$ cat src/rtl/mem_ctrl_fc.sv
// Memory-side responder: serialises one SLB load/store or one instruction fetch
// at a time onto the byte-wide RAM port and returns 32-bit little-endian words.
//
//   state   | meaning
//   --------+-----------------------------------------------------------
//   IDLE    | free to accept a request (SLB has priority over fetch)
//   LOAD    | SLB 4-byte read, one byte lane per cycle
//   FETCH   | fetch 4-byte read, one byte lane per cycle
//   STORE   | SLB store, one byte written per cycle
//   IO_WAIT | store to the IO port blocked while io_buffer_full is high
//   RESP    | holding load data until the SLB takes it
module mem_ctrl_fc #(
    parameter int                   AddrWidth = 32,
    parameter logic [AddrWidth-1:0] IoAddr    = 32'h30000
) (
    input  logic                 clk,
    input  logic                 rst,
    input  logic                 is_exception,
    input  logic [AddrWidth-1:0] addr_from_slb,
    input  logic [31:0]          data_from_slb,
    input  logic [2:0]           len_from_slb,
    input  logic                 is_empty_from_slb,
    input  logic                 is_store_from_slb,
    input  logic                 is_receive_from_slb,
    output logic [31:0]          data_to_slb,
    output logic                 is_stall_to_slb,
    output logic                 is_finish_to_slb,
    output logic                 is_instr_to_slb,
    input  logic [AddrWidth-1:0] addr_from_if,
    input  logic                 is_req_from_if,
    output logic [31:0]          instr_to_if,
    output logic                 is_finish_to_if,
    input  logic [7:0]           mem_din,
    output logic [7:0]           mem_dout,
    output logic [AddrWidth-1:0] mem_a,
    output logic                 mem_wr,
    input  logic                 io_buffer_full
);

    typedef enum logic [2:0] {
        S_IDLE,
        S_LOAD,
        S_FETCH,
        S_STORE,
        S_IO_WAIT,
        S_RESP
    } state_t;

    state_t               state;
    logic [AddrWidth-1:0] addr_q;
    logic [31:0]          data_q;
    logic [2:0]           len_q;
    logic [2:0]           cnt;
    logic [2:0]           cnt_nxt;
    logic [23:0]          word_q;

    // Anything other than 1 or 2 bytes is written as a full word.
    function automatic logic [2:0] norm_len(input logic [2:0] len);
        case (len)
            3'd1:    norm_len = 3'd1;
            3'd2:    norm_len = 3'd2;
            default: norm_len = 3'd4;
        endcase
    endfunction

    function automatic logic [7:0] store_byte(input logic [31:0] d, input logic [1:0] k);
        case (k)
            2'd0:    store_byte = d[7:0];
            2'd1:    store_byte = d[15:8];
            2'd2:    store_byte = d[23:16];
            default: store_byte = d[31:24];
        endcase
    endfunction

    always_comb begin
        cnt_nxt = cnt + 3'd1;
    end

    always_ff @(posedge clk or posedge rst) begin
        if (rst) begin
            state            <= S_IDLE;
            addr_q           <= '0;
            data_q           <= '0;
            len_q            <= '0;
            cnt              <= '0;
            word_q           <= '0;
            data_to_slb      <= '0;
            is_stall_to_slb  <= 1'b0;
            is_finish_to_slb <= 1'b0;
            is_instr_to_slb  <= 1'b0;
            instr_to_if      <= '0;
            is_finish_to_if  <= 1'b0;
            mem_dout         <= '0;
            mem_a            <= '0;
            mem_wr           <= 1'b0;
        end else begin
            is_finish_to_if <= 1'b0;
            case (state)
                S_IDLE: begin
                    is_finish_to_slb <= 1'b0;
                    is_instr_to_slb  <= 1'b0;
                    mem_wr           <= 1'b0;
                    if (!is_exception) begin
                        if (!is_empty_from_slb) begin
                            addr_q          <= addr_from_slb;
                            data_q          <= data_from_slb;
                            len_q           <= norm_len(len_from_slb);
                            cnt             <= '0;
                            mem_a           <= addr_from_slb;
                            is_stall_to_slb <= 1'b1;
                            if (is_store_from_slb) begin
                                if (addr_from_slb == IoAddr && io_buffer_full) begin
                                    state <= S_IO_WAIT;
                                end else begin
                                    state    <= S_STORE;
                                    mem_wr   <= 1'b1;
                                    mem_dout <= data_from_slb[7:0];
                                end
                            end else begin
                                state <= S_LOAD;
                            end
                        end else if (is_req_from_if) begin
                            addr_q          <= addr_from_if;
                            cnt             <= '0;
                            mem_a           <= addr_from_if;
                            is_stall_to_slb <= 1'b1;
                            state           <= S_FETCH;
                        end
                    end
                end

                S_LOAD, S_FETCH: begin
                    if (is_exception) begin
                        state           <= S_IDLE;
                        is_stall_to_slb <= 1'b0;
                    end else if (cnt == 3'd3) begin
                        if (state == S_LOAD) begin
                            data_to_slb      <= {mem_din, word_q};
                            is_finish_to_slb <= 1'b1;
                            is_instr_to_slb  <= 1'b1;
                            state            <= S_RESP;
                        end else begin
                            instr_to_if     <= {mem_din, word_q};
                            is_finish_to_if <= 1'b1;
                            is_stall_to_slb <= 1'b0;
                            state           <= S_IDLE;
                        end
                    end else begin
                        // mem_din carries the byte addressed in the previous cycle.
                        case (cnt[1:0])
                            2'd0:    word_q[7:0]   <= mem_din;
                            2'd1:    word_q[15:8]  <= mem_din;
                            default: word_q[23:16] <= mem_din;
                        endcase
                        cnt   <= cnt_nxt;
                        mem_a <= addr_q + AddrWidth'(cnt_nxt);
                    end
                end

                S_STORE: begin
                    // Exceptions are ignored here so a committed store never tears.
                    if (cnt_nxt == len_q) begin
                        mem_wr           <= 1'b0;
                        is_finish_to_slb <= 1'b1;
                        is_instr_to_slb  <= 1'b0;
                        is_stall_to_slb  <= 1'b0;
                        state            <= S_IDLE;
                    end else begin
                        cnt      <= cnt_nxt;
                        mem_a    <= addr_q + AddrWidth'(cnt_nxt);
                        mem_dout <= store_byte(data_q, cnt_nxt[1:0]);
                    end
                end

                S_IO_WAIT: begin
                    if (!io_buffer_full) begin
                        state    <= S_STORE;
                        cnt      <= '0;
                        mem_a    <= addr_q;
                        mem_wr   <= 1'b1;
                        mem_dout <= data_q[7:0];
                    end
                end

                S_RESP: begin
                    if (is_exception || is_receive_from_slb) begin
                        is_finish_to_slb <= 1'b0;
                        is_instr_to_slb  <= 1'b0;
                        is_stall_to_slb  <= 1'b0;
                        state            <= S_IDLE;
                    end
                end

                default: begin
                    state           <= S_IDLE;
                    mem_wr          <= 1'b0;
                    is_stall_to_slb <= 1'b0;
                end
            endcase
        end
    end

endmodule

$ cat config.mk
export PLATFORM = asap7
export DESIGN_NAME = mem_ctrl_fc
export DESIGN_NICKNAME = d
export VERILOG_FILES = /design/src/rtl/mem_ctrl_fc.sv
export SDC_FILE = /design/constraint.sdc
export NUM_CORES = 1
export LEC_CHECK = 0
export BUFFER_PORTS_ARGS = -buffer_cell BUFx2_ASAP7_75t_R
export CAP_MARGIN = 20
export CORE_ASPECT_RATIO = 0.9
export CORE_MARGIN = 1.5
export CORE_UTILIZATION = 50
export CORNER = TC
export CTS_BUF_LIST = BUFx4_ASAP7_75t_R BUFx8_ASAP7_75t_R
export DETAILED_ROUTE_END_ITERATION = 16
export PLACE_DENSITY_LB_ADDON = 0.1
export SETUP_SLACK_MARGIN = 30.0
export SYNTH_ARGS = -nofsm -noshare
export SYNTH_HDL_FRONTEND = slang
export SYNTH_SLANG_ARGS = --single-unit
export TNS_END_PERCENT = 100
$ cat constraint.sdc
# times in ps, capacitances in fF
create_clock -name clk -period 1640 [get_ports clk]
set_clock_uncertainty 5 [all_clocks]
set_input_delay 0 -clock clk [delete_from_list [all_inputs] [get_ports clk]]
set_output_delay 0 -clock clk [all_outputs]
set_load 0.5 [all_outputs]
$ cat asap7_excerpts/config.mk
# Excerpt of asap7/config.mk
# A value set with ?= is a default, which the design's own settings replace.
export DONT_USE_CELLS          = *x1p*_ASAP7* *xp*_ASAP7*
export DONT_USE_CELLS          += SDF* ICG*
export IO_PLACER_H             ?= M4
export IO_PLACER_V             ?= M5
export PLACE_DENSITY ?= 0.60
export MIN_ROUTING_LAYER       ?= M2
export MIN_CLK_ROUTING_LAYER   ?= M4
export MAX_ROUTING_LAYER       ?= M7
$ cat asap7_excerpts/tech.lef
# Excerpt of asap7/lef/asap7_tech_1x_201209.lef
LAYER M1
  TYPE ROUTING ;
  DIRECTION VERTICAL ;
  PITCH 0.036 ;
  WIDTH 0.018 ;
END M1
LAYER M2
  TYPE ROUTING ;
  DIRECTION HORIZONTAL ;
  WIDTH 0.018 ;
  PITCH 0.045 0.036 ;
END M2
LAYER M3
  TYPE ROUTING ;
  DIRECTION VERTICAL ;
  PITCH 0.036 ;
  WIDTH 0.018 ;
END M3
LAYER M4
  TYPE ROUTING ;
  DIRECTION HORIZONTAL ;
  PITCH 0.048 ;
  WIDTH 0.024 ;
END M4
LAYER M5
  TYPE ROUTING ;
  DIRECTION VERTICAL ;
  PITCH 0.048 ;
  WIDTH 0.024 ;
END M5
LAYER M6
  TYPE ROUTING ;
  DIRECTION HORIZONTAL ;
  PITCH 0.064 ;
  WIDTH 0.032 ;
END M6
LAYER M7
  TYPE ROUTING ;
  DIRECTION VERTICAL ;
  PITCH 0.064 ;
  WIDTH 0.032 ;
  TYPE ROUTING ;
  DIRECTION VERTICAL ;
END M7
# Excerpt of asap7/lef/asap7sc7p5t_28_R_1x_220121a.lef
SITE asap7sc7p5t
  CLASS CORE ;
  SIZE 0.054 BY 0.270 ;
END asap7sc7p5t
$ cat asap7_excerpts/setRC.tcl
# Excerpt of asap7/setRC.tcl
# Resistance in kohm and capacitance in fF, per um of wire. Final timing uses extracted values instead.
set_layer_rc -layer M2 -resistance 4.62311E-02 -capacitance 1.84542E-01
set_layer_rc -layer M3 -resistance 3.63251E-02 -capacitance 1.53955E-01
set_layer_rc -layer M4 -resistance 2.03083E-02 -capacitance 1.89434E-01
set_layer_rc -layer M5 -resistance 1.93005E-02 -capacitance 1.71593E-01
set_layer_rc -layer M6 -resistance 1.18619E-02 -capacitance 1.76146E-01
set_layer_rc -layer M7 -resistance 1.25311E-02 -capacitance 1.47030E-01
set_wire_rc -signal -resistance 3.23151E-02 -capacitance 1.73323E-01
set_wire_rc -clock -resistance 5.13971E-02 -capacitance 1.44549E-01
$ cat asap7_excerpts/cells.lib
/* Excerpt of the cell library that the flow read, with its values unchanged. Cells: for some kinds
   of gate, the type with the most instances after synthesis of run 1. Some cells of the worst setup
   path after synthesis of run 1 are included. Delay tables are given for some arcs of that path.
   Where several tables fit an arc's edges, the slowest sets its delay; tables that set no delay on
   this path are left out. Further tables are examples, with their first few index points only.
   Units and nominal conditions, the same in each file, are given once. Other cells, attributes and
   tables are omitted. */
/* asap7/lib/NLDM/asap7sc7p5t_INVBUF_RVT_TT_nldm_220122.lib.gz */
library (asap7sc7p5t_INVBUF_RVT_TT_nldm_211120) {
  delay_model : table_lookup;
  capacitive_load_unit (1,ff);
  leakage_power_unit : "1pW";
  time_unit : "1ps";
  voltage_unit : "1V";
  nom_temperature : 25;
  nom_voltage : 0.7;
  operating_conditions (PVT_0P7V_25C) {
    process : 1;
    temperature : 25;
    voltage : 0.7;
  }
  cell (INVx1_ASAP7_75t_R) {
    area : 0.04374;
    leakage_power () {
      value : 51.1588;
    }
    pin (Y) {
      direction : output;
      function : "!A";
    }
    pin (A) {
      direction : input;
      capacitance : 0.619928;
    }
  }
}
/* asap7/lib/NLDM/asap7sc7p5t_OA_RVT_TT_nldm_211120.lib.gz */
library (asap7sc7p5t_OA_RVT_TT_nldm_211120) {
  lu_table_template (delay_template_7x7_x1) {
    variable_1 : input_net_transition;
    variable_2 : total_output_net_capacitance;
  }
  power_lut_template (power_template_7x7_x1) {
    variable_1 : input_transition_time;
    variable_2 : total_output_net_capacitance;
  }
  cell (OA211x2_ASAP7_75t_R) {
    area : 0.11664;
    pin (Y) {
      direction : output;
      function : "(A1 * B * C) + (A2 * B * C)";
      timing () {
        related_pin : "A2";
        timing_sense : positive_unate;
        timing_type : combinational;
        cell_fall (delay_template_7x7_x1) {
          index_1 ("5, 10, 20, 40, 80, 160, 320");
          index_2 ("1.44, 2.88, 5.76, 11.52, 23.04, 46.08, 92.16");
          values ( \
            "31.5578, 35.5282, 41.8861, 52.5695, 72.0952, 109.872, 184.95", \
            "32.887, 36.8456, 43.1907, 53.945, 73.4635, 111.245, 186.321", \
            "35.7935, 39.7477, 46.1009, 56.8596, 76.3913, 114.163, 189.254", \
            "42.454, 46.3592, 52.7151, 63.1819, 82.8913, 120.75, 195.743", \
            "53.2941, 57.3994, 63.9327, 74.7721, 94.315, 132.015, 206.982", \
            "68.507, 72.948, 79.8174, 90.9587, 110.754, 148.618, 223.711", \
            "90.3945, 95.163, 102.684, 114.278, 134.36, 172.45, 247.637" \
          );
        }
      }
    }
    pin (A1) {
      direction : input;
      capacitance : 0.488092;
    }
    pin (A2) {
      direction : input;
      capacitance : 0.516908;
    }
    pin (B) {
      direction : input;
      capacitance : 0.393812;
    }
    pin (C) {
      direction : input;
      capacitance : 0.404454;
    }
  }
  cell (OA21x2_ASAP7_75t_R) {
    area : 0.10206;
    leakage_power () {
      value : 177.822;
    }
    pin (Y) {
      direction : output;
      function : "(A1 * B) + (A2 * B)";
      internal_power () {
        related_pin : "B";
        when : "(!A1 * A2)";
        rise_power (power_template_7x7_x1) {
          index_1 ("5, 10");
          index_2 ("1.44, 2.88, 5.76");
          values ( \
            "0.171632, 0.179926, 0.188341", \
            "0.167973, 0.176017, 0.184647" \
          );
        }
      }
    }
    pin (A1) {
      direction : input;
      capacitance : 0.554684;
    }
    pin (A2) {
      direction : input;
      capacitance : 0.584891;
    }
    pin (B) {
      direction : input;
      capacitance : 0.572654;
    }
  }
}
/* asap7/lib/NLDM/asap7sc7p5t_SEQ_RVT_TT_nldm_220123.lib */
library (asap7sc7p5t_SEQ_RVT_TT_nldm_220123) {
  lu_table_template (delay_template_7x7) {
    variable_1 : input_net_transition;
    variable_2 : total_output_net_capacitance;
  }
  power_lut_template (passive_power_template_7x1) {
    variable_1 : input_transition_time;
  }
  cell (DFFASRHQNx1_ASAP7_75t_R) {
    area : 0.37908;
    leakage_power () {
      value : 288.555;
    }
    pin (QN) {
      direction : output;
      function : "IQN";
      timing () {
        related_pin : "CLK";
        timing_sense : non_unate;
        timing_type : rising_edge;
        cell_fall (delay_template_7x7) {
          index_1 ("5, 10, 20, 40, 80, 160, 320");
          index_2 ("0.72, 1.44, 2.88, 5.76, 11.52, 23.04, 46.08");
          values ( \
            "52.3163, 58.133, 67.2161, 80.6453, 102.26, 141.037, 216.121", \
            "54.0278, 59.8579, 68.9454, 82.3745, 103.994, 142.767, 217.848", \
            "57.3852, 63.2169, 72.3062, 85.7377, 107.359, 146.133, 221.215", \
            "63.0432, 68.8819, 77.9739, 91.4094, 113.046, 151.79, 226.828", \
            "71.2421, 77.1001, 86.1947, 99.6339, 121.274, 160.028, 235.072", \
            "82.509, 88.3227, 97.4044, 110.844, 132.466, 171.227, 246.26", \
            "97.6352, 103.419, 112.47, 125.896, 147.549, 186.348, 261.403" \
          );
        }
      }
    }
    pin (CLK) {
      direction : input;
      capacitance : 0.462899;
      internal_power () {
        when : "(!D * !RESETN * !SETN * !QN)";
        rise_power (passive_power_template_7x1) {
          index_1 ("5, 10");
          values ( \
            "0.267014, 0.264108" \
          );
        }
      }
    }
    pin (D) {
      direction : input;
      capacitance : 0.561679;
    }
    pin (RESETN) {
      direction : input;
      capacitance : 0.73979;
    }
    pin (SETN) {
      direction : input;
      capacitance : 1.07945;
    }
    ff (IQN,IQNN) {
      clear : "!SETN";
      clocked_on : "CLK";
      next_state : "!D";
      preset : "!RESETN";
    }
  }
}
/* asap7/lib/NLDM/asap7sc7p5t_SIMPLE_RVT_TT_nldm_211120.lib.gz */
library (asap7sc7p5t_SIMPLE_RVT_TT_nldm_211120) {
  lu_table_template (delay_template_7x7_x1) {
    variable_1 : input_net_transition;
    variable_2 : total_output_net_capacitance;
  }
  cell (NAND2x1_ASAP7_75t_R) {
    area : 0.08748;
    leakage_power () {
      value : 91.2355;
    }
    pin (Y) {
      direction : output;
      function : "(!A) + (!B)";
    }
    pin (A) {
      direction : input;
      capacitance : 0.990183;
    }
    pin (B) {
      direction : input;
      capacitance : 0.990331;
    }
  }
  cell (XNOR2x1_ASAP7_75t_R) {
    area : 0.17496;
    pin (Y) {
      direction : output;
      function : "(A * B) + (!A * !B)";
      timing () {
        related_pin : "B";
        timing_sense : positive_unate;
        timing_type : combinational;
        when : "A";
        cell_fall (delay_template_7x7_x1) {
          index_1 ("5, 10, 20, 40, 80, 160, 320");
          index_2 ("0.72, 1.44, 2.88, 5.76, 11.52, 23.04, 46.08");
          values ( \
            "17.3507, 19.8004, 24.2503, 32.6754, 49.1452, 81.8777, 147.213", \
            "19.1761, 21.5968, 26.0556, 34.4887, 50.9703, 83.7253, 149.04", \
            "22.696, 25.1206, 29.5674, 38.0097, 54.4997, 87.2699, 152.594", \
            "28.4958, 30.9651, 35.5032, 43.9435, 60.4816, 93.2513, 158.608", \
            "36.5114, 39.0664, 43.6352, 52.0927, 68.6626, 101.473, 166.807", \
            "47.3347, 50.1134, 54.8961, 63.4127, 79.9219, 112.735, 178.112", \
            "62.1633, 65.3265, 70.4781, 79.2042, 95.6688, 128.389, 193.74" \
          );
        }
      }
    }
    pin (A) {
      direction : input;
      capacitance : 1.51956;
    }
    pin (B) {
      direction : input;
      capacitance : 1.51635;
    }
  }
}
* Use of the excerpt's cells after synthesis of run 1
** Instances and area
- DFFASRHQNx1 :: count 206, area of all instances 78.090 µm²
- OA21x2 :: count 166, area of all instances 16.942 µm²
- INVx1 :: count 159, area of all instances 6.955 µm²
- NAND2x1 :: count 158, area of all instances 13.822 µm²
- OA211x2 :: count 35, area of all instances 4.082 µm²
- XNOR2x1 :: count 1, area of all instances 0.175 µm²
- types not in the excerpt (27) :: count 475, area of all instances 48.304 µm²
- all cells :: count 1200, area of all instances 168.370 µm²

* Cell delays on the worst setup path before layout of run 1
Ideal clock, no wire load.
** Launch
- Path kind :: reg2reg
- Launch clock arrival :: 0.0 ps
** Arcs
- DFFASRHQNx1 :: timing arc CLK to QN, edges rise to fall, input transition 0.0 ps, fanout 1, load 0.53 fF, cell delay 49.1 ps, arrival at the output 49.1 ps
- BUFx2 :: timing arc A to Y, edges fall to fall, input transition 19.5 ps, fanout 8, load 6.10 fF, cell delay 32.4 ps, arrival at the output 81.5 ps
- BUFx2 :: timing arc A to Y, edges fall to fall, input transition 24.8 ps, fanout 10, load 8.62 fF, cell delay 38.5 ps, arrival at the output 120.0 ps
- XOR2x2 :: timing arc B to Y, edges fall to rise, input transition 33.1 ps, fanout 2, load 2.55 fF, cell delay 44.5 ps, arrival at the output 164.6 ps
- FAx1 :: timing arc B to CON, edges rise to fall, input transition 17.8 ps, fanout 2, load 2.62 fF, cell delay 31.0 ps, arrival at the output 195.5 ps
- FAx1 :: timing arc CI to CON, edges fall to rise, input transition 46.2 ps, fanout 2, load 1.59 fF, cell delay 38.5 ps, arrival at the output 234.1 ps
- INVx1 :: timing arc A to Y, edges rise to fall, input transition 53.7 ps, fanout 4, load 2.25 fF, cell delay 24.2 ps, arrival at the output 258.2 ps
- OR3x1 :: timing arc A to Y, edges fall to fall, input transition 27.1 ps, fanout 7, load 4.11 fF, cell delay 45.5 ps, arrival at the output 303.8 ps
- OR4x1 :: timing arc C to Y, edges fall to fall, input transition 34.2 ps, fanout 4, load 2.45 fF, cell delay 50.5 ps, arrival at the output 354.2 ps
- OR5x1 :: timing arc E to Y, edges fall to fall, input transition 26.3 ps, fanout 1, load 1.52 fF, cell delay 54.4 ps, arrival at the output 408.6 ps
- XNOR2x1 :: timing arc B to Y, edges fall to fall, input transition 22.4 ps, fanout 1, load 0.52 fF, cell delay 22.7 ps, arrival at the output 431.3 ps
- OA211x2 :: timing arc A2 to Y, edges fall to fall, input transition 13.2 ps, fanout 1, load 1.13 fF, cell delay 33.0 ps, arrival at the output 464.3 ps
- AOI21x1 :: timing arc B to Y, edges fall to rise, input transition 14.5 ps, fanout 1, load 0.56 fF, cell delay 12.5 ps, arrival at the output 476.7 ps
** At the end point
- Arrival :: 476.7 ps
- Required time :: 1608.9 ps
- Slack :: 1132.2 ps

==> results.json, run 1 <==
{
  "path_max_fanout": 30,
  "place_area_sq_um": 192,
  "dp_hpwl_mm": 3.05,
  "fin_nets": 2142,
  "drv_slew": 0,
  "rsz0062_at_grt": "no",
  "ys_ff_latch": 206,
  "maxCapViolations": 0,
  "vias": 15125,
  "wl_m4_um": 637,
  "antenna_left": 0,
  "slowest_delay_ps": 150,
  "cellPowerDensity_mw_per_mm2": 3950,
  "setup_violations": 0,
  "ioPinCount": 224,
  "cts_tree": "built",
  "stdcell_area_sq_um": 231,
  "period_needed_ps": 604,
  "first_global_vias": 13195,
  "yosysWarnings": 1,
  "cp_slowest_cell": "NAND2x1",
  "finalNonFillerCells": 2170,
  "worst_ep_required_time_ps": 1711,
  "rows": 64,
  "critical_path.top_delay_family": "simple AND/OR/NAND/NOR gates",
  "violations": "hold timing",
  "grt_pass1_wl_mm": 6.95,
  "drive_gt1_frac": 0.508,
  "synthFlopType": "DFFASRHQNx1",
  "synthTopCellsByArea": "DFFASRHQNx1, OA21x2, NAND2x1",
  "synth_area_leader_cell": "DFFASRHQNx1",
  "dp_cells": 1681,
  "cp-end-kind": "register",
  "die_area_sq_um": 456,
  "arrival_ps": 676,
  "p_total_mw": 0.912,
  "grt_usage": 0.117,
  "die_h_um": 20.4,
  "clock_latency_ps": 100,
  "hp-class": "primary input to asynchronous set/reset pin",
  "whs_ps": -2.08,
  "cp.buffers_inverters": 0,
  "worst_slew_pin_slew_ps": 317,
  "numCtsBuffers": 26,
  "die_x_um": 22.3,
  "synth.cell_area_sq_um": 168,
  "p_leak_nw": 170,
  "seq_area_frac_synth": 0.464,
  "clock_sinks": 206,
  "hold_viol": 1,
  "synth_cell_types": 33,
  "gr-total-overflow": 0,
  "ir_worst_vdd_v": 0.00127,
  "fmax_ghz": 1.65,
  "drt_iter0_drc": 368,
  "synth_area_per_cell_sq_um": 0.140,
  "htreeDepth": 1,
  "async_flop_share": 1.00,
  "fin_setup_tns_ps": 0,
  "synth.top_cell.area_share": 0.464,
  "path_cells": "NAND2x1 > NAND2x1 > NAND2x1 > OA22x2 > OA211x2 > AOI21x1",
  "grt_max_degree": 117,
  "synth_cells": 1200,
  "place.gp.congestion": 0.577,
  "clkSlewWorstSetupHoldPaths_ps": 16,
  "fin_util": 0.693,
  "m2_length_mm": 1.65,
  "slew_headroom": 0.00812,
  "drtPass1Iterations": 4,
  "final.period_utilization": 0.369,
  "critPathKind": "register to register",
  "diodes": 0,
  "crit_top_cell": "NAND2x1",
  "cp-start-kind": "register",
  "fp.coreArea_sq_um": 333,
  "status": "finished, violations left",
  "area_growth_pct": 37.1,
  "initial_core_util": 0.505,
  "wl_m3_mm": 2.26,
  "portBuffers": 223,
  "avgViaCountPerCell": 6.97,
  "wl_per_cell_um": 2.19,
  "cts_root_buf": "BUFx4",
  "drt_wl_total_mm": 4.76,
  "final_cell_mix": "BUFx2, DFFASRHQNx1, TIEHIx1",
  "mostFrequentLayoutCell": "BUFx2",
  "drc": 0,
  "cts_buffer_depth": 3,
  "cts_setup_buffers": 0
}
[final timing paths]
path,from,endpoint,slack [ps],depth (start not counted)
hold reg to reg,mem_a[26],mem_a[26],52,1
hold / removal,rst,word_q[15],-2,7
min in group clk,data_from_slb[18],data_q[18],5,7
setup / recovery,state[1],mem_a[12],1036,6
setup reg to reg,state[1],mem_a[12],1036,6
max in group asynchronous,rst,data_q[5],1516,7
[cells in the mapped netlist, types with 22 or more instances]
master       count
OA211x2         35
OR3x1           53
AO21x1          57
DFFASRHQNx1    206
OA21x2         166
NAND2x1        158
AND2x2          45
INVx1          159
XNOR2x2         22
AOI21x1         56
BUFx2           79
[worst reg2reg max path, stage by stage, from the launching register on]
cell         delay, ps
DFFASRHQNx1        124
NAND2x1             95
NAND2x1            151
NAND2x1            102
OA22x2              54
OA211x2             38
AOI21x1             15
[layer usage]
layer,part of all wire,GRT usage,up-vias
M1,-,-,5458
M2,0.35,0.275,8163
M3,0.48,0.231,1304
M4,0.13,0.0383,196
M5,0.043,0.0269,4
M6,0.00021,0,0
M7,0,0,-
[final cells by class]
type,instances,area [sq um]
inverters,159,7.01
fillers,1719,102
tie cells,206,9.01
multi-input cells,754,77.4
repair buffers,672,49.1
clock inverters,6,0.437
well taps,128,3.73
clock buffers,39,6.02
flip-flops and latches,206,78.1
[sequential cells by signal, indices dropped and copies added, names as in the netlist]
signal and cells:
data_to_slb 32, mem_wr 1, mem_a 32, data_q 32
cnt 3, is_finish_to_if 1, addr_q 32, is_instr_to_slb 1
is_finish_to_slb 1, state 3, instr_to_if 32, word_q 24
is_stall_to_slb 1, len_q 3, mem_dout 8
[per-stage QoR]
step           hold slack, ps  setup WS, ps
2_1_floorplan            2.50          1070
3_3_place_gp             15.7          1067
3_5_place_dp             15.8          1054
4_1_cts                 -47.0          1057
5_1_grt                 0.324          1023
6_report                -2.08          1036
[logic make-up (layout without fill, tap and decap cells)]
kind of cell,count (synthesis),in the layout,share of synthesized area
AND/OR/NAND/NOR,351,351,0.189
flip-flops,206,206,0.464
AO/OA/AOI/OAI,368,368,0.237
other,1,206,0.000260
buffers and inverters,239,876,0.0764
XOR/XNOR,32,32,0.0306
adder cells (fa/ha/maj),3,3,0.00320
[timing repair]
action,4_1_cts,5_1_grt
hold endpoints to repair,231,56
hold buffers,346,98
resized for setup,0,0
[power breakdown]
part,internal (mW),switching [mW]
Clock,0.0704,0.0548
Combinational,0.262,0.217
Sequential,0.244,0.0639
Note: power is estimated with default switching activity, not from simulation.
==> run 2, diff against run 1 <==
==> constraint.sdc (replaced) <==
# times in ps, capacitances in fF
create_clock -name clk -period 550 [get_ports clk]
set_clock_uncertainty 5 [all_clocks]
set_input_delay 0 -clock clk [delete_from_list [all_inputs] [get_ports clk]]
set_output_delay 0 -clock clk [all_outputs]
set_load 0.5 [all_outputs]
==> results.json, run 2 (synthesis gave the netlist of run 1 again) <==
{
  "clkSlewWorstSetupHoldPaths_ps": 16,
  "rsz0062_at_grt": "no",
  "post-place-ws_ps": 52.8,
  "grt_usage": 0.115,
  "period_needed_ps": 505,
  "fmax_ghz": 1.98,
  "cts_buffer_depth": 3,
  "slew_headroom": 0.273,
  "arrival_ps": 574,
  "worst_slew_pin_slew_ps": 233,
  "antenna_left": 0,
  "die_area_sq_um": 456,
  "drc": 0,
  "initial_core_util": 0.505,
  "area_growth_pct": 38.4,
  "fin_nets": 2158,
  "status": "complete, no violations",
  "avgViaCountPerCell": 6.89,
  "cp-end-kind": "register",
  "fin_ws_ps": 45.4,
  "maxCapViolations": 0,
  "cp_slowest_cell": "DFFASRHQNx1",
  "drv_slew": 0,
  "fin_setup_tns_ps": 0,
  "die_h_um": 20.4,
  "drive_gt1_frac": 0.512,
  "rows": 64,
  "nFillCells": 1639,
  "setup_violations": 0,
  "cts_tree": "built",
  "path_cells": "NOR2x1 > XNOR2x2 > FAx1 > INVx1 > OR3x1 > OR4x1 > OR5x1 > XNOR2x1 > OA211x2 > AOI21x1",
  "multi_input_area_sq_um": 77.4,
  "critPathKind": "register to register",
  "grt_pass1_wl_mm": 6.90,
  "hp-class": "primary input to register",
  "slowest_delay_ps": 81,
  "final.period_utilization": 0.917,
  "drtPass1Iterations": 4,
  "portBuffers": 223,
  "drt_wl_total_mm": 4.80,
  "clock_sinks": 206,
  "fin_util": 0.700,
  "drt_iter0_drc": 362,
  "ir_worst_vdd_v": 0.00466,
  "dp_hpwl_mm": 3.06,
  "cts_root_buf": "BUFx4",
  "cellPowerDensity_mw_per_mm2": 11800,
  "regArea_sq_um": 78.1,
  "first_global_vias": 12823,
  "hold_viol": 0,
  "clock_latency_ps": 101,
  "fp.coreArea_sq_um": 333,
  "diodes": 0,
  "die_x_um": 22.3,
  "p_leak_nw": 174,
  "gr-total-overflow": 0,
  "mostFrequentLayoutCell": "BUFx2",
  "grt_max_degree": 97,
  "numCtsBuffers": 26,
  "wl_per_cell_um": 2.19,
  "cp-start-kind": "register",
  "ioPinCount": 224,
  "worst_ep_required_time_ps": 619,
  "path_max_fanout": 7,
  "vias": 15067,
  "place.gp.congestion": 0.568,
  "htreeDepth": 1,
  "final_cell_mix": "BUFx2, DFFASRHQNx1, TIEHIx1"
}
run 2: power breakdown:
group / internal, mW / switching, mW / total [mW]
combinational: 0.789 / 0.670 / 1.46
clock: 0.232 / 0.165 / 0.398
sequential: 0.726 / 0.178 / 0.904
run 2: path summary, 6_finish.rpt:
check                                  startpoint           to  slack, ps  depth (start not counted)
worst max-delay path                       cnt[0]    mem_a[29]         45                         10
worst min-delay path            data_from_slb[18]   data_q[18]          4                          7
worst max register to register             cnt[0]    mem_a[29]         45                         10
worst min register to register          mem_a[30]    mem_a[30]         53                          1
max in group asynchronous                     rst  mem_dout[4]        432                          8
min in group asynchronous                     rst    mem_a[14]         14                          8
run 2: metal layers:
layer | share of wire | wire (um) | track usage | vias to the layer above
M1 | - | - | - | 5492
M2 | 0.34 | 1650 | 0.287 | 8144
M3 | 0.47 | 2270 | 0.221 | 1246
M4 | 0.14 | 664 | 0.0304 | 185
M5 | 0.043 | 208 | 0.0271 | 0
M6 | 0 | 0 | 0 | 0
M7 | 0 | 0 | 0 | -
run 2: layout make-up:
class	instances	share of cell area
Clock buffer	43	0.0288
Sequential cell	206	0.335
Tap cell	128	0.0160
Tie cell	206	0.0387
Multi-Input combinational cell	754	0.332
Inverter	159	0.0302
Clock inverter	4	0.00125
Timing Repair Buffer	688	0.218
run 2: what timing repair did:
action | 4_1_cts | 5_1_grt
hold buffers | 349 | 98
setup buffers | 0 | 0
hold endpoints to repair | 251 | 71
run 2: stage by stage:
stage / std cells / hold WS, ps / total power, mW / area [sq um]
2_1_floorplan: 1405 / 2.50 / 1.94 / 177
3_3_place_gp: 1694 / 22.2 / 2.17 / 193
3_5_place_dp: 1694 / 22.3 / 2.18 / 193
4_1_cts: 2090 / -45.0 / 2.72 / 226
5_1_grt: 2188 / -0.308 / 2.86 / 233
6_report: 2188 / 4.26 / 2.76 / 233
run 2: worst max-delay path: cells and delay by family (launching register included):
kind / cells / cell delay, ps
adders and majority gates: 1 / 36
AOI/OAI and AO/OA: 2 / 47
and+or+nand+nor: 4 / 205
xor gates and xnor gates: 2 / 73
buffers and inverters: 1 / 28
DFF: 1 / 81
==> run 3, diff against run 2 <==
--- a/config.mk
+++ b/config.mk
@@ -13,7 +13,7 @@
 export CORNER = TC
 export CTS_BUF_LIST = BUFx4_ASAP7_75t_R BUFx8_ASAP7_75t_R
 export DETAILED_ROUTE_END_ITERATION = 16
-export PLACE_DENSITY_LB_ADDON = 0.1
+export PLACE_DENSITY = 0.76
 export SETUP_SLACK_MARGIN = 30.0
 export SYNTH_ARGS = -nofsm -noshare
 export SYNTH_HDL_FRONTEND = slang
==> results.json, run 3 (synthesis gave the netlist of run 1 again) <==
{
  "status": "complete, no violations",
  "cts_tree": "built",
  "cp-end-kind": "register",
  "rows": 64,
  "fp.coreArea_sq_um": 333,
  "fin_nets": 2155,
  "antenna_left": 0,
  "dp_hpwl_mm": 2.93,
  "wl_m4_um": 593,
  "clock_latency_ps": 100,
  "maxCapViolations": 0,
  "place.gp.congestion": 0.558,
  "hold_viol": 0,
  "die_x_um": 22.3,
  "cellPowerDensity_mw_per_mm2": 11800,
  "wl_m3_mm": 2.32,
  "initial_core_util": 0.505,
  "drt_iter0_drc": 362,
  "drive_gt1_frac": 0.512,
  "stdcell_area_sq_um": 233,
  "gr-total-overflow": 0,
  "critical_path.top_delay_family": "simple AND/OR/NAND/NOR gates",
  "place_area_sq_um": 193,
  "drtPass1Iterations": 4,
  "portBuffers": 223,
  "critPathKind": "register to register",
  "drc": 0,
  "clkSlewWorstSetupHoldPaths_ps": 16,
  "hp-class": "primary input to register",
  "rsz0062_at_grt": "no",
  "final_cell_mix": "BUFx2, DFFASRHQNx1, TIEHIx1",
  "wl_per_cell_um": 2.12,
  "cts_root_buf": "BUFx4",
  "avgViaCountPerCell": 6.84,
  "first_global_vias": 13133,
  "cp.buffers_inverters": 1,
  "path_cells": "NOR2x1 > XNOR2x2 > FAx1 > INVx1 > OR3x1 > OR4x1 > OR5x1 > XNOR2x1 > OA211x2 > AOI21x1",
  "htreeDepth": 1,
  "cp_slowest_cell": "DFFASRHQNx1",
  "fin_util": 0.699,
  "m2_length_mm": 1.50,
  "die_area_sq_um": 456,
  "worst_slew_pin_slew_ps": 226,
  "dp_cells": 1695,
  "cts_buffer_depth": 3,
  "diodes": 0,
  "finalNonFillerCells": 2186,
  "ioPinCount": 224,
  "period_needed_ps": 511,
  "worst_ep_required_time_ps": 623,
  "drt_wl_total_mm": 4.63,
  "ir_worst_vdd_v": 0.00530,
  "arrival_ps": 583,
  "final.period_utilization": 0.928,
  "grt_max_degree": 101,
  "cp-start-kind": "register",
  "drv_slew": 0,
  "fmax_ghz": 1.96,
  "slew_headroom": 0.294,
  "p_leak_nw": 173,
  "fin_setup_tns_ps": 0,
  "numCtsBuffers": 26,
  "nFillCells": 1615,
  "grt_usage": 0.114,
  "reg2reg_slack_ps": 39,
  "vias": 14953,
  "area_growth_pct": 38.2,
  "slowest_delay_ps": 80,
  "p_total_mw": 2.76,
  "mostFrequentLayoutCell": "BUFx2",
  "clock_sinks": 206,
  "die_h_um": 20.4,
  "path_max_fanout": 7,
  "grt_pass1_wl_mm": 6.83,
  "setup_violations": 0
}
[run 3: cell types whose count changed in the layout (fill, tap and decap cells not counted)]
cell,previous run,this run
INVx3,2,1
BUFx10,0,1
BUFx8,33,31
BUFx3,13,15
INVx2,2,4
BUFx6f,5,3
BUFx4,11,13
BUFx2,669,665
[run 3: timing repair]
action                    CTS  global route
setup buffers               0             0
hold buffers              353            90
hold endpoints to repair  254            56
[run 3: through the flow]
step	hold WS (ps)	setup WS [ps]
6_report	1.30	39.5
5_1_grt	-0.619	30.8
4_1_cts	-49.0	45.8
3_5_place_dp	22.4	48.6
3_3_place_gp	22.3	57.5
2_1_floorplan	2.50	42.2
[run 3: layer usage]
metal / share of wire / global-route usage
M7: 0 / 0
M6: 0 / 0
M5: 0.046 / 0.0256
M4: 0.13 / 0.0293
M3: 0.50 / 0.237
M2: 0.32 / 0.261
[run 3: tightest hold or removal path: stages]
cell and delay (ps):
BUFx2 13, BUFx2 16, BUFx2 16, BUFx2 19, OR4x1 15, BUFx2 17, OAI21x1 6, BUFx2 17
[run 3: worst paths after layout]
check,end,startpoint,depth (start not counted)
worst max-delay path,mem_a[29],cnt[0],10
worst min-delay path,len_q[0],len_from_slb[1],8
worst max register to register,mem_a[29],cnt[0],10
worst min register to register,mem_a[30],mem_a[30],1
max in group asynchronous,mem_wr,rst,8
min in group asynchronous,mem_a[29],rst,8
[run 3: area by class of cell]
cell class              instances  area, sq um  area share
flip-flops and latches        206         78.1       0.336
multi-input cells             754         77.4       0.332
repair buffers                685         50.6       0.217
tie cells                     206         9.01      0.0387
inverters                     159         7.03      0.0302
clock buffers                  43         6.58      0.0283
well taps                     128         3.73      0.0160
clock inverters                 5        0.335     0.00144
[run 3: where the power goes]
group / switching (mW) / internal, mW / leakage (nW)
clock: 0.164 / 0.227 / 9.05
combinational: 0.669 / 0.794 / 128
sequential: 0.177 / 0.726 / 35.9
total: 1.01 / 1.75 / 173
